### src/rtl/gate_pkg.sv
// Shared gate-level constants: 4-bit truth tables indexed by {a, b}.
package gate_pkg;

  localparam logic [3:0] TT_XOR  = 4'b0110;
  localparam logic [3:0] TT_XNOR = 4'b1001;
  localparam logic [3:0] TT_AND  = 4'b1000;
  localparam logic [3:0] TT_OR   = 4'b1110;
  localparam logic [3:0] TT_NAND = 4'b0111;
  localparam logic [3:0] TT_NOR  = 4'b0001;

endpackage

### src/rtl/mux2.sv
// Single-bit 2:1 multiplexer, the leaf cell of the truth-table tree.
module mux2 (
  input  logic d0,
  input  logic d1,
  input  logic sel,
  output logic y
);

  assign y = sel ? d1 : d0;

endmodule

### src/rtl/tt_mux4.sv
// One-bit truth-table lookup: b selects within each half of tt, a selects the half.
module tt_mux4 (
  input  logic       a,
  input  logic       b,
  input  logic [3:0] tt,
  output logic       y
);

  logic lo;
  logic hi;

  mux2 u_lo (
    .d0  (tt[0]),
    .d1  (tt[1]),
    .sel (b),
    .y   (lo)
  );

  mux2 u_hi (
    .d0  (tt[2]),
    .d1  (tt[3]),
    .sel (b),
    .y   (hi)
  );

  mux2 u_out (
    .d0  (lo),
    .d1  (hi),
    .sel (a),
    .y   (y)
  );

endmodule

### src/rtl/mux_logic_pipe.sv
// Two-stage valid/ready logic unit: per-bit truth-table lookup in S1, optional
// XOR accumulation across a packet plus parity in S2.
module mux_logic_pipe
  import gate_pkg::*;
#(
  parameter int unsigned W = 8
) (
  input  logic         clk,
  input  logic         rst,
  input  logic         in_valid,
  output logic         in_ready,
  input  logic [W-1:0] in_a,
  input  logic [W-1:0] in_b,
  input  logic [3:0]   in_tt,
  input  logic         in_acc,
  input  logic         in_last,
  output logic         out_valid,
  input  logic         out_ready,
  output logic [W-1:0] out_y,
  output logic         out_par
);

  logic [W-1:0] f;

  logic         s1_valid_q, s1_valid_d;
  logic [W-1:0] s1_f_q, s1_f_d;
  logic         s1_acc_q, s1_acc_d;
  logic         s1_last_q, s1_last_d;

  logic         out_valid_q, out_valid_d;
  logic [W-1:0] out_y_q, out_y_d;
  logic         out_par_q, out_par_d;
  logic [W-1:0] acc_q, acc_d;

  logic         s1_ready;
  logic         s2_ready;
  logic         in_fire;
  logic         s2_load;
  logic [W-1:0] s2_y;

  for (genvar i = 0; i < int'(W); i++) begin : g_bit
    tt_mux4 u_bit (
      .a  (in_a[i]),
      .b  (in_b[i]),
      .tt (in_tt),
      .y  (f[i])
    );
  end

  assign s2_ready = !out_valid_q || out_ready;
  assign s1_ready = !s1_valid_q || s2_ready;
  assign in_ready = s1_ready;
  assign in_fire  = in_valid && s1_ready;
  assign s2_load  = s1_valid_q && s2_ready;

  // Accumulating beats fold into the pre-load accumulator; plain beats bypass it.
  assign s2_y = s1_acc_q ? (acc_q ^ s1_f_q) : s1_f_q;

  always_comb begin
    s1_valid_d  = s1_valid_q;
    s1_f_d      = s1_f_q;
    s1_acc_d    = s1_acc_q;
    s1_last_d   = s1_last_q;
    out_valid_d = out_valid_q;
    out_y_d     = out_y_q;
    out_par_d   = out_par_q;
    acc_d       = acc_q;

    if (in_fire) begin
      s1_valid_d = 1'b1;
      s1_f_d     = f;
      s1_acc_d   = in_acc;
      s1_last_d  = in_last && in_acc;
    end else if (s2_ready) begin
      s1_valid_d = 1'b0;
    end

    if (s2_load) begin
      out_valid_d = 1'b1;
      out_y_d     = s2_y;
      out_par_d   = ^s2_y;
      if (s1_acc_q) begin
        acc_d = s1_last_q ? '0 : s2_y;
      end
    end else if (out_ready) begin
      out_valid_d = 1'b0;
    end
  end

  always_ff @(posedge clk or posedge rst) begin
    if (rst) begin
      s1_valid_q  <= 1'b0;
      s1_f_q      <= '0;
      s1_acc_q    <= 1'b0;
      s1_last_q   <= 1'b0;
      out_valid_q <= 1'b0;
      out_y_q     <= '0;
      out_par_q   <= 1'b0;
      acc_q       <= '0;
    end else begin
      s1_valid_q  <= s1_valid_d;
      s1_f_q      <= s1_f_d;
      s1_acc_q    <= s1_acc_d;
      s1_last_q   <= s1_last_d;
      out_valid_q <= out_valid_d;
      out_y_q     <= out_y_d;
      out_par_q   <= out_par_d;
      acc_q       <= acc_d;
    end
  end

  assign out_valid = out_valid_q;
  assign out_y     = out_y_q;
  assign out_par   = out_par_q;

endmodule
### config.mk
export PLATFORM = asap7
export DESIGN_NAME = mux_logic_pipe
export DESIGN_NICKNAME = d
export VERILOG_FILES = /design/src/rtl/gate_pkg.sv /design/src/rtl/mux2.sv /design/src/rtl/tt_mux4.sv /design/src/rtl/mux_logic_pipe.sv
export SDC_FILE = /design/constraint.sdc
export NUM_CORES = 1
export LEC_CHECK = 0
export ABC_AREA = 1
export BUFFER_PORTS_ARGS = -buffer_cell BUFx2_ASAP7_75t_R
export CAP_MARGIN = 30
export CORE_MARGIN = 2
export CORE_UTILIZATION = 24
export CORNER = TC
export CTS_BUF_LIST = BUFx4_ASAP7_75t_R BUFx8_ASAP7_75t_R BUFx16f_ASAP7_75t_R
export DETAILED_ROUTE_END_ITERATION = 8
export GPL_TIMING_DRIVEN = 0
export SLEW_MARGIN = 20
export SYNTH_ARGS = -nofsm -noshare
export SYNTH_HDL_FRONTEND = slang
export SYNTH_SLANG_ARGS = --single-unit
### constraint.sdc
# times in ps, capacitances in fF
create_clock -name clk -period 660 [get_ports clk]
set_clock_uncertainty 20 [all_clocks]
set_input_delay 0 -clock clk [delete_from_list [all_inputs] [get_ports clk]]
set_output_delay 0 -clock clk [all_outputs]
set_load 3 [all_outputs]
==> results.yml, run 1 <==
run_status:
  status: "completed"
floorplanning:
  dieHeight_um: 14.4
  start_util: 0.252
  die_w_um: 14.4
  design.die.area_sq_um: 207
  rows: 37
  design.portCount: 37
  coreArea_sq_um: 103
clock_network:
  htree_levels: 2
  clk_pin_slew_ps: 18
  postCtsSetupRepairBufs: 0
  clock-root-buffer: "BUFx4"
  clk_latency_ps: 54
  cts_tree: "built"
  cts_buffer_depth: 2
  cts_sinks: 29
  numCtsBuffers: 5
yosys:
  synthTopCellsByArea: "DFFASRHQNx1 42%, AO21x1 8.8%, INVx1 7.8%"
  avgSynthCellArea_sq_um: 0.136
  synth.top_cell.area_share: 0.424
  ys_ff_latch: 29
  yosysSeqAreaShare: 0.424
  synth_cells: 191
  synth_top_area_cell: "DFFASRHQNx1"
  yosysWarnings: 1
  synth_area_sq_um: 25.9
  yosysUniqueCellTypes: 18
route:
  vias: 1942
  route.detailed.drc: 0
  drt-initial-drc-count: 26
  wl_m2_um: 224
  routed_wl_um: 494
  m4WireLength_um: 46
  wl_per_cell_um: 1.23
  ant_nets: 0
  viasPerCell: 4.83
  m3_length_um: 208
  drt-pass1-iter-count: 2
placement:
  place.gp.congestion: 0.527
  placedCellCount: 327
  io_buffers: 34
  hpwl_um: 380
finish:
  drive_above_1_share: 0.500
  final_cell_mix: "102 x BUFx2, 46 x INVx1, 29 x DFFASRHQNx1, 29 x TIEHIx1, 26 x AO21x1"
  final_nets: 353
  fillers: 528
  antenna_cells: 0
  syn2layout_area_growth_pct: 45.3
  final_common_cell: "BUFx2"
  postLayoutCoreUtil: 0.366
  fin_cells: 402
power:
  peakVddDrop_mv: 1.78
  p_leak_nw: 24.8
  powerDensity_mw_per_mm2: 5990
  finalPower_uw: 226
global_route:
  grt_pass1_vias: 1809
  grt_max_degree: 30
  grt_pass1_wl_um: 843
  track_usage: 0.0299
  grt_remaining_overflow: 0
min_path:
  hold_path.class: "in2reg"
setup_path:
  crit_fanout: 10
  end_kind: "register"
  required_ps: 678
  critPathLaunchType: "register"
  critPathArrivalTime_ps: 339
  path_class: "reg2reg"
timing:
  slew-limit-headroom: 0.728
  hold_viol: 0
  period_needed_ps: 321
  rsz0062_at_grt: "no"
  worst_slew_pin_slew_ps: 87.0
  fmax_mhz: 3120
  setup_viol: 0
  slew_violations: 0
  period_share: 0.486
  tns_ps: 0
flow_run:
  max_cap_violations: 0
-- power breakdown --
group	switching [mW]	leakage, nW	internal (mW)	total, mW
Clock	0.0182	1.03	0.0219	0.0401
Combinational	0.0481	18.6	0.0583	0.106
Sequential	0.0112	5.11	0.0678	0.0791
Total	0.0775	24.8	0.148	0.226
-- path summary, 6_finish.rpt --
| path | from | endpoint | slack, ps | depth (start not counted) |
|---|---|---|---|---|
| worst max-delay path | out_valid | s1_f_q[5] | 339 | 8 |
| worst min-delay path | in_b[1] | s1_f_q[1] | 1 | 6 |
| worst max register to register | out_valid | s1_f_q[5] | 339 | 8 |
| worst min register to register | out_par | out_par | 51 | 3 |
| max in group asynchronous | rst | s1_f_q[1] | 518 | 8 |
| min in group asynchronous | rst | out_y[5] | 9 | 6 |
-- cell usage after synthesis, drive strengths merged --
library cell / count
OA22: 5
TIEHI: 1
AO22: 9
BUF: 4
AOI21: 3
INV: 46
AND2: 10
NAND2: 2
OAI21: 5
OA21: 13
NOR2: 23
XOR2: 15
DFFASRHQN: 29
AO21: 26
-- stage by stage --
| stage | area, sq um | hold slack [ps] | worst slack (ps) |
|---|---|---|---|
| global placement | 31.8 | -4.87 | 369 |
| floorplan | 27.1 | -23.2 | 387 |
| global route | 37.7 | 1.71 | 326 |
| finish | 37.7 | 1.36 | 339 |
| CTS | 37.2 | 0.731 | 338 |
| detailed placement | 31.8 | -3.76 | 369 |
-- metal layers --
metal  global-route usage  share of wire  vias to the layer above
M7                      0              0                        -
M6                      0              0                        0
M5                 0.0107          0.026                        0
M4                 0.0152          0.093                       13
M3                 0.0528           0.42                       86
M2                 0.0689           0.45                     1012
M1                      -              -                      831
-- cell type report --
type | count | area [sq um] | share of cell area
Multi-Input combinational cell | 111 | 12.4 | 0.329
Sequential cell | 29 | 11.0 | 0.292
Timing Repair Buffer | 101 | 7.51 | 0.199
Tap cell | 74 | 2.16 | 0.0573
Inverter | 46 | 2.01 | 0.0534
Tie cell | 29 | 1.27 | 0.0337
Clock buffer | 7 | 0.787 | 0.0209
Buffer | 4 | 0.481 | 0.0128
Clock inverter | 1 | 0.0729 | 0.00193
-- kinds of logic (layout without fill, tap and decap cells) --
family          count (synthesis)  after routing  share of synthesized area
buf+inv                        50            159                     0.0962
other cells                     1             29                    0.00169
simple gates                   35             35                      0.129
compound gates                 61             61                      0.253
flops                          29             29                      0.424
xor+xnor                       15             15                     0.0956
-- critical path, cell delays in order, from the launching register on --
cell	delay, ps
DFFASRHQNx1	73
NOR2x1	30
AND2x2	32
NOR2x2	23
INVx1	44
AO21x1	26
BUFx2	17
OA22x2	21
BUFx2	17
-- what timing repair did --
item	CTS	global route
setup endpoints to repair	0	0
gates resized for setup	0	0
hold buffers	62	3
endpoints found under the hold margin	48	9
-- registers in the layout, indices dropped and copies added (netlist names) --
register	cells
s1_valid_q	1
acc_q	8
s1_f_q	8
out_par	1
out_y	8
out_valid	1
s1_last_q	1
s1_acc_q	1
(Power assumes the default switching activity.)
==> run 2: changes to the inputs <==
Settings changed: ABC_AREA 1 to 0.
Clock period 660 ps to 330 ps, I/O delays scaled along.
==> run 2 against run 1 <==
Critical path depth decreased by 1. Register-to-register slack worse by 290 ps. Wire length is 19% higher. Global-route usage is 0.35 points higher. Flip-flop and latch count is the same. Critical endpoint is now s1_f_q[1]. Largest cell class unchanged.
==> results.yml, run 2 <==
yosys:
  ys_async_sr_fraction: 1.00
  synth-xor-area-share: 0.0774
  synth.most_common_cell: "INVx1"
  synth_comb_area_leader: "compound AO/OA/AOI/OAI gates"
  yosysUniqueCellTypes: 23
  yosysWarnings: 1
  avgSynthCellArea_sq_um: 0.130
  synth-compound-area-share: 0.238
  synthTopCellsByArea: "DFFASRHQNx1 39%, OR3x1 7.8%, OA211x2 7.1%"
  synth_cells: 215
  ys.flop_type: "DFFASRHQNx1"
  ys_ff_latch: 29
  synth.top_cell.area_share: 0.395
  synth_common_cells: "40 x INVx1, 29 x DFFASRHQNx1, 25 x OR3x1"
  yosysSeqAreaShare: 0.395
  synthAdderAreaFrac: 0
  synth-simple-area-share: 0.207
  synth_top_area_cell: "DFFASRHQNx1"
  synth_area_sq_um: 27.9
setup_path:
  crit_family: "simple AND/OR/NAND/NOR gates"
  required_ps: 359
  r2r-start: "s1_valid_q"
  end_kind: "register"
  path_class: "reg2reg"
  critPathLaunchType: "register"
  critPathArrivalTime_ps: 314
  reg2reg_depth: 7
  crit_fanout: 10
  slowest_stage: "DFFASRHQNx1"
  rrSetupSlack_ps: 45
  crit_chain: "OR3x1 -> BUFx2 -> NAND2x1 -> OR3x1 -> BUFx2 -> OAI21x1 -> BUFx2"
  cp_common_cell: "BUFx2"
  critPathMaxStageDelay_ps: 82
  rr_endpoint: "s1_f_q[1]"
  crit_buf_inv: 3
timing:
  slew_violations: 0
  slew-limit-headroom: 0.597
  hold_viol: 0
  period_share: 0.865
  fmax_mhz: 3500
  setup_viol: 0
  tns_ps: 0
  worst_slew_pin_slew_ps: 129
  period_needed_ps: 285
  rsz0062_at_grt: "no"
floorplanning:
  start_util: 0.247
  dieHeight_um: 14.8
  die_w_um: 14.8
  design.portCount: 37
  rows: 39
  coreArea_sq_um: 113
  design.die.area_sq_um: 218
finish:
  postLayoutCoreUtil: 0.345
  final_nets: 367
  final_common_cell: "BUFx2"
  antenna_cells: 0
  drive_above_1_share: 0.419
  final_cell_mix: "96 x BUFx2, 39 x INVx1, 29 x DFFASRHQNx1, 29 x TIEHIx1, 25 x OR3x1"
  syn2layout_area_growth_pct: 39.2
route:
  route.detailed.drc: 0
  drt-initial-drc-count: 37
  routed_wl_um: 588
  drt-pass1-iter-count: 3
  viasPerCell: 5.38
  ant_nets: 0
  wl_per_cell_um: 1.40
  vias: 2256
global_route:
  grt_pass1_vias: 2142
  grt_max_degree: 30
  track_usage: 0.0334
  grt_pass1_wl_um: 965
  grt_remaining_overflow: 0
clock_network:
  clk_latency_ps: 53
  cts_buffer_depth: 2
  cts_sinks: 29
  cts_resized: 0
  htree_levels: 2
  cts_hold_buf: 55
  clock-root-buffer: "BUFx4"
  clk_pin_slew_ps: 18
  numCtsBuffers: 5
  postCtsSetupRepairBufs: 0
  cts_tree: "built"
min_path:
  worstHoldStart: "in_acc"
  whs_endpoint: "s1_acc_q"
  min_path_cells: 5
  hold_path.class: "in2reg"
placement:
  place.gp.congestion: 0.532
  hpwl_um: 444
  io_buffers: 34
power:
  powerDensity_mw_per_mm2: 13100
  peakVddDrop_mv: 3.66
  p_leak_nw: 25.7
flow_run:
  max_cap_violations: 0
run_status:
  status: "completed"
## run 2: worst reg2reg max path: stages, from the launching register on
cell and delay (ps):
DFFASRHQNx1 82, OR3x1 38, BUFx2 26, NAND2x1 40, OR3x1 27, BUFx2 19
OAI21x1 10, BUFx2 20
## run 2: where the power goes
group / internal (mW) / total (mW) / switching (mW)
Clock: 0.0427 / 0.0761 / 0.0334
Sequential: 0.140 / 0.176 / 0.0360
Combinational: 0.137 / 0.256 / 0.119
## run 2: layout make-up
| cell class | instances | area [sq um] |
|---|---|---|
| flip-flops and latches | 29 | 11.0 |
| repair buffers | 91 | 6.63 |
| multi-input cells | 138 | 14.5 |
| well taps | 78 | 2.27 |
| plain buffers | 7 | 0.539 |
| inverters | 40 | 1.76 |
| fillers | 559 | 73.8 |
| tie cells | 29 | 1.27 |
| clock buffers | 7 | 0.787 |
## run 2: metrics by stage
stage	instances	hold WS (ps)	instance area [sq um]	total power, mW	setup slack (ps)
global placement	355	-3.06	33.8	0.416	52.6
CTS	417	1.12	38.6	0.511	44.7
global route	419	0.387	38.8	0.529	34.4
floorplan	243	-23.2	29.1	0.379	66.9
finish	419	2.46	38.8	0.508	44.7
detailed placement	355	-2.81	33.8	0.420	51.7
## run 2: kinds of logic (layout without fill, tap and decap cells)
kind of cell / after synthesis / count (layout)
buf+inv: 47 / 145
simple gates: 64 / 64
other cells: 1 / 29
compound gates: 61 / 61
flops: 29 / 29
xor+xnor: 13 / 13
## run 2: per-layer routing
metal / wire length (um) / up-vias / track usage
M1: - / 935 / -
M2: 227 / 1224 / 0.0688
M3: 295 / 84 / 0.0700
M4: 47 / 13 / 0.0150
M5: 16 / 0 / 0.00823
M6: 0 / 0 / 0
M7: 0 / - / 0
## run 2: how the worst max path moves through the flow
stage	startpoint	to	cells past startpoint
detailed placement	out_valid	acc_q[7]	6
global placement	out_valid	acc_q[7]	6
finish	s1_valid_q	s1_f_q[1]	7
global route	s1_valid_q	s1_f_q[1]	7
floorplan	out_valid	acc_q[7]	6
CTS	s1_valid_q	s1_f_q[6]	7
==> run 3: changes to the inputs <==
Settings changed: MAX_ROUTING_LAYER set to M5.
==> run 3 against run 2 <==
Final cell count did not move. Wire length fell by 0.34%. Design area did not move. Fmax rose by 0.40%. Largest cell class unchanged. Non-clock buffer count did not move.
==> results.yml, run 3 (synthesis gave the netlist of run 2 again) <==
finish:
  drive_above_1_share: 0.419
  fillers: 559
  postLayoutCellArea_sq_um: 38.8
  final_cell_mix: "96 x BUFx2, 39 x INVx1, 29 x DFFASRHQNx1, 29 x TIEHIx1, 25 x OR3x1"
  final_nets: 367
  ff_latch_area_sq_um: 11.0
  antenna_cells: 0
  multi_input_area_sq_um: 14.5
  syn2layout_area_growth_pct: 39.2
  final_common_cell: "BUFx2"
setup_path:
  rr_endpoint: "s1_f_q[1]"
  crit_fanout: 10
  path_class: "reg2reg"
  critPathLaunchType: "register"
  end_kind: "register"
  r2r-start: "s1_valid_q"
  rrSetupSlack_ps: 46
  reg2reg_depth: 7
  required_ps: 359
  critPathArrivalTime_ps: 313
route:
  wl_m2_um: 214
  route.detailed.drc: 0
  drt-pass1-iter-count: 4
  ant_nets: 0
  routed_wl_um: 586
  m4WireLength_um: 60
  drt-initial-drc-count: 42
  viasPerCell: 5.32
  m3_length_um: 293
  wl_per_cell_um: 1.40
  vias: 2229
floorplanning:
  coreArea_sq_um: 113
  design.portCount: 37
  start_util: 0.247
  dieHeight_um: 14.8
  design.die.area_sq_um: 218
  die_w_um: 14.8
  rows: 39
clock_network:
  numCtsBuffers: 5
  cts_resized: 0
  htree_levels: 2
  clk_latency_ps: 53
  cts_sinks: 29
  cts_buffer_depth: 2
  clk_pin_slew_ps: 18
  postCtsSetupRepairBufs: 0
  clock-root-buffer: "BUFx4"
  cts_hold_buf: 55
  cts_tree: "built"
run_status:
  status: "completed"
timing:
  holdWs_ps: 2.46
  period_share: 0.861
  worst_slew_pin_slew_ps: 128
  period_needed_ps: 284
  setup_viol: 0
  tns_ps: 0
  fmax_mhz: 3520
  slew-limit-headroom: 0.599
  hold_viol: 0
  slew_violations: 0
  rsz0062_at_grt: "no"
global_route:
  grt_pass1_wl_um: 955
  grt_remaining_overflow: 0
  track_usage: 0.0435
  grt_max_degree: 30
  grt_pass1_vias: 2165
power:
  peakVddDrop_mv: 3.66
  powerDensity_mw_per_mm2: 13100
  p_leak_nw: 25.7
min_path:
  worstHoldStart: "in_acc"
  min_path_cells: 5
  whs_endpoint: "s1_acc_q"
  hold_path.class: "in2reg"
placement:
  placed_area_sq_um: 33.8
  io_buffers: 34
  place.gp.congestion: 0.574
  hpwl_um: 444
flow_run:
  max_cap_violations: 0
-- run 3: cell counts in the layout (fill, tap and decap cells not counted) --
No cell type changed its count.
-- run 3: per-layer routing --
layer / part of all wire / global-route usage
M2: 0.37 / 0.0652
M3: 0.50 / 0.0697
M4: 0.10 / 0.0190
M5: 0.029 / 0.00860
M6: 0 / -
M7: 0 / -
-- run 3: power by group --
part           internal (mW)  total [mW]  leakage [nW]  switching [mW]
combinational          0.137       0.256          19.5           0.119
clock                 0.0427      0.0760         0.955          0.0333
sequential             0.140       0.176          5.20          0.0360
total                  0.320       0.508          25.7           0.188
-- run 3: worst max path at each step --
stage / end / slack [ps] / cells after the start / from
4_1_cts: s1_f_q[6] / 45 / 7 / s1_valid_q
3_5_place_dp: acc_q[7] / 52 / 6 / out_valid
3_3_place_gp: acc_q[7] / 53 / 6 / out_valid
6_report: s1_f_q[1] / 46 / 7 / s1_valid_q
2_1_floorplan: acc_q[7] / 67 / 6 / out_valid
5_1_grt: s1_f_q[1] / 34 / 7 / s1_valid_q
-- run 3: through the flow --
stage | worst slack [ps] | total power, mW | cells | utilization
6_report | 45.8 | 0.508 | 419 | 0.345
5_1_grt | 34.4 | 0.529 | 419 | 0.345
4_1_cts | 44.7 | 0.511 | 417 | 0.343
3_5_place_dp | 51.7 | 0.420 | 355 | 0.301
3_3_place_gp | 52.5 | 0.416 | 355 | 0.301
2_1_floorplan | 66.9 | 0.379 | 243 | -
-- run 3: layout make-up --
class                      count  share of cell area
sequential                    29               0.283
tap                           78              0.0586
multi-input combinational    138               0.375
buffer                         7              0.0139
timing repair buffer          91               0.171
inverter                      40              0.0455
clock buffer                   7              0.0203
tie                           29              0.0327
-- run 3: critical path: stages, from the launching register on --
cell,delay (ps)
DFFASRHQNx1,82
OR3x1,38
BUFx2,26
NAND2x1,39
OR3x1,25
BUFx2,19
OAI21x1,10
BUFx2,20
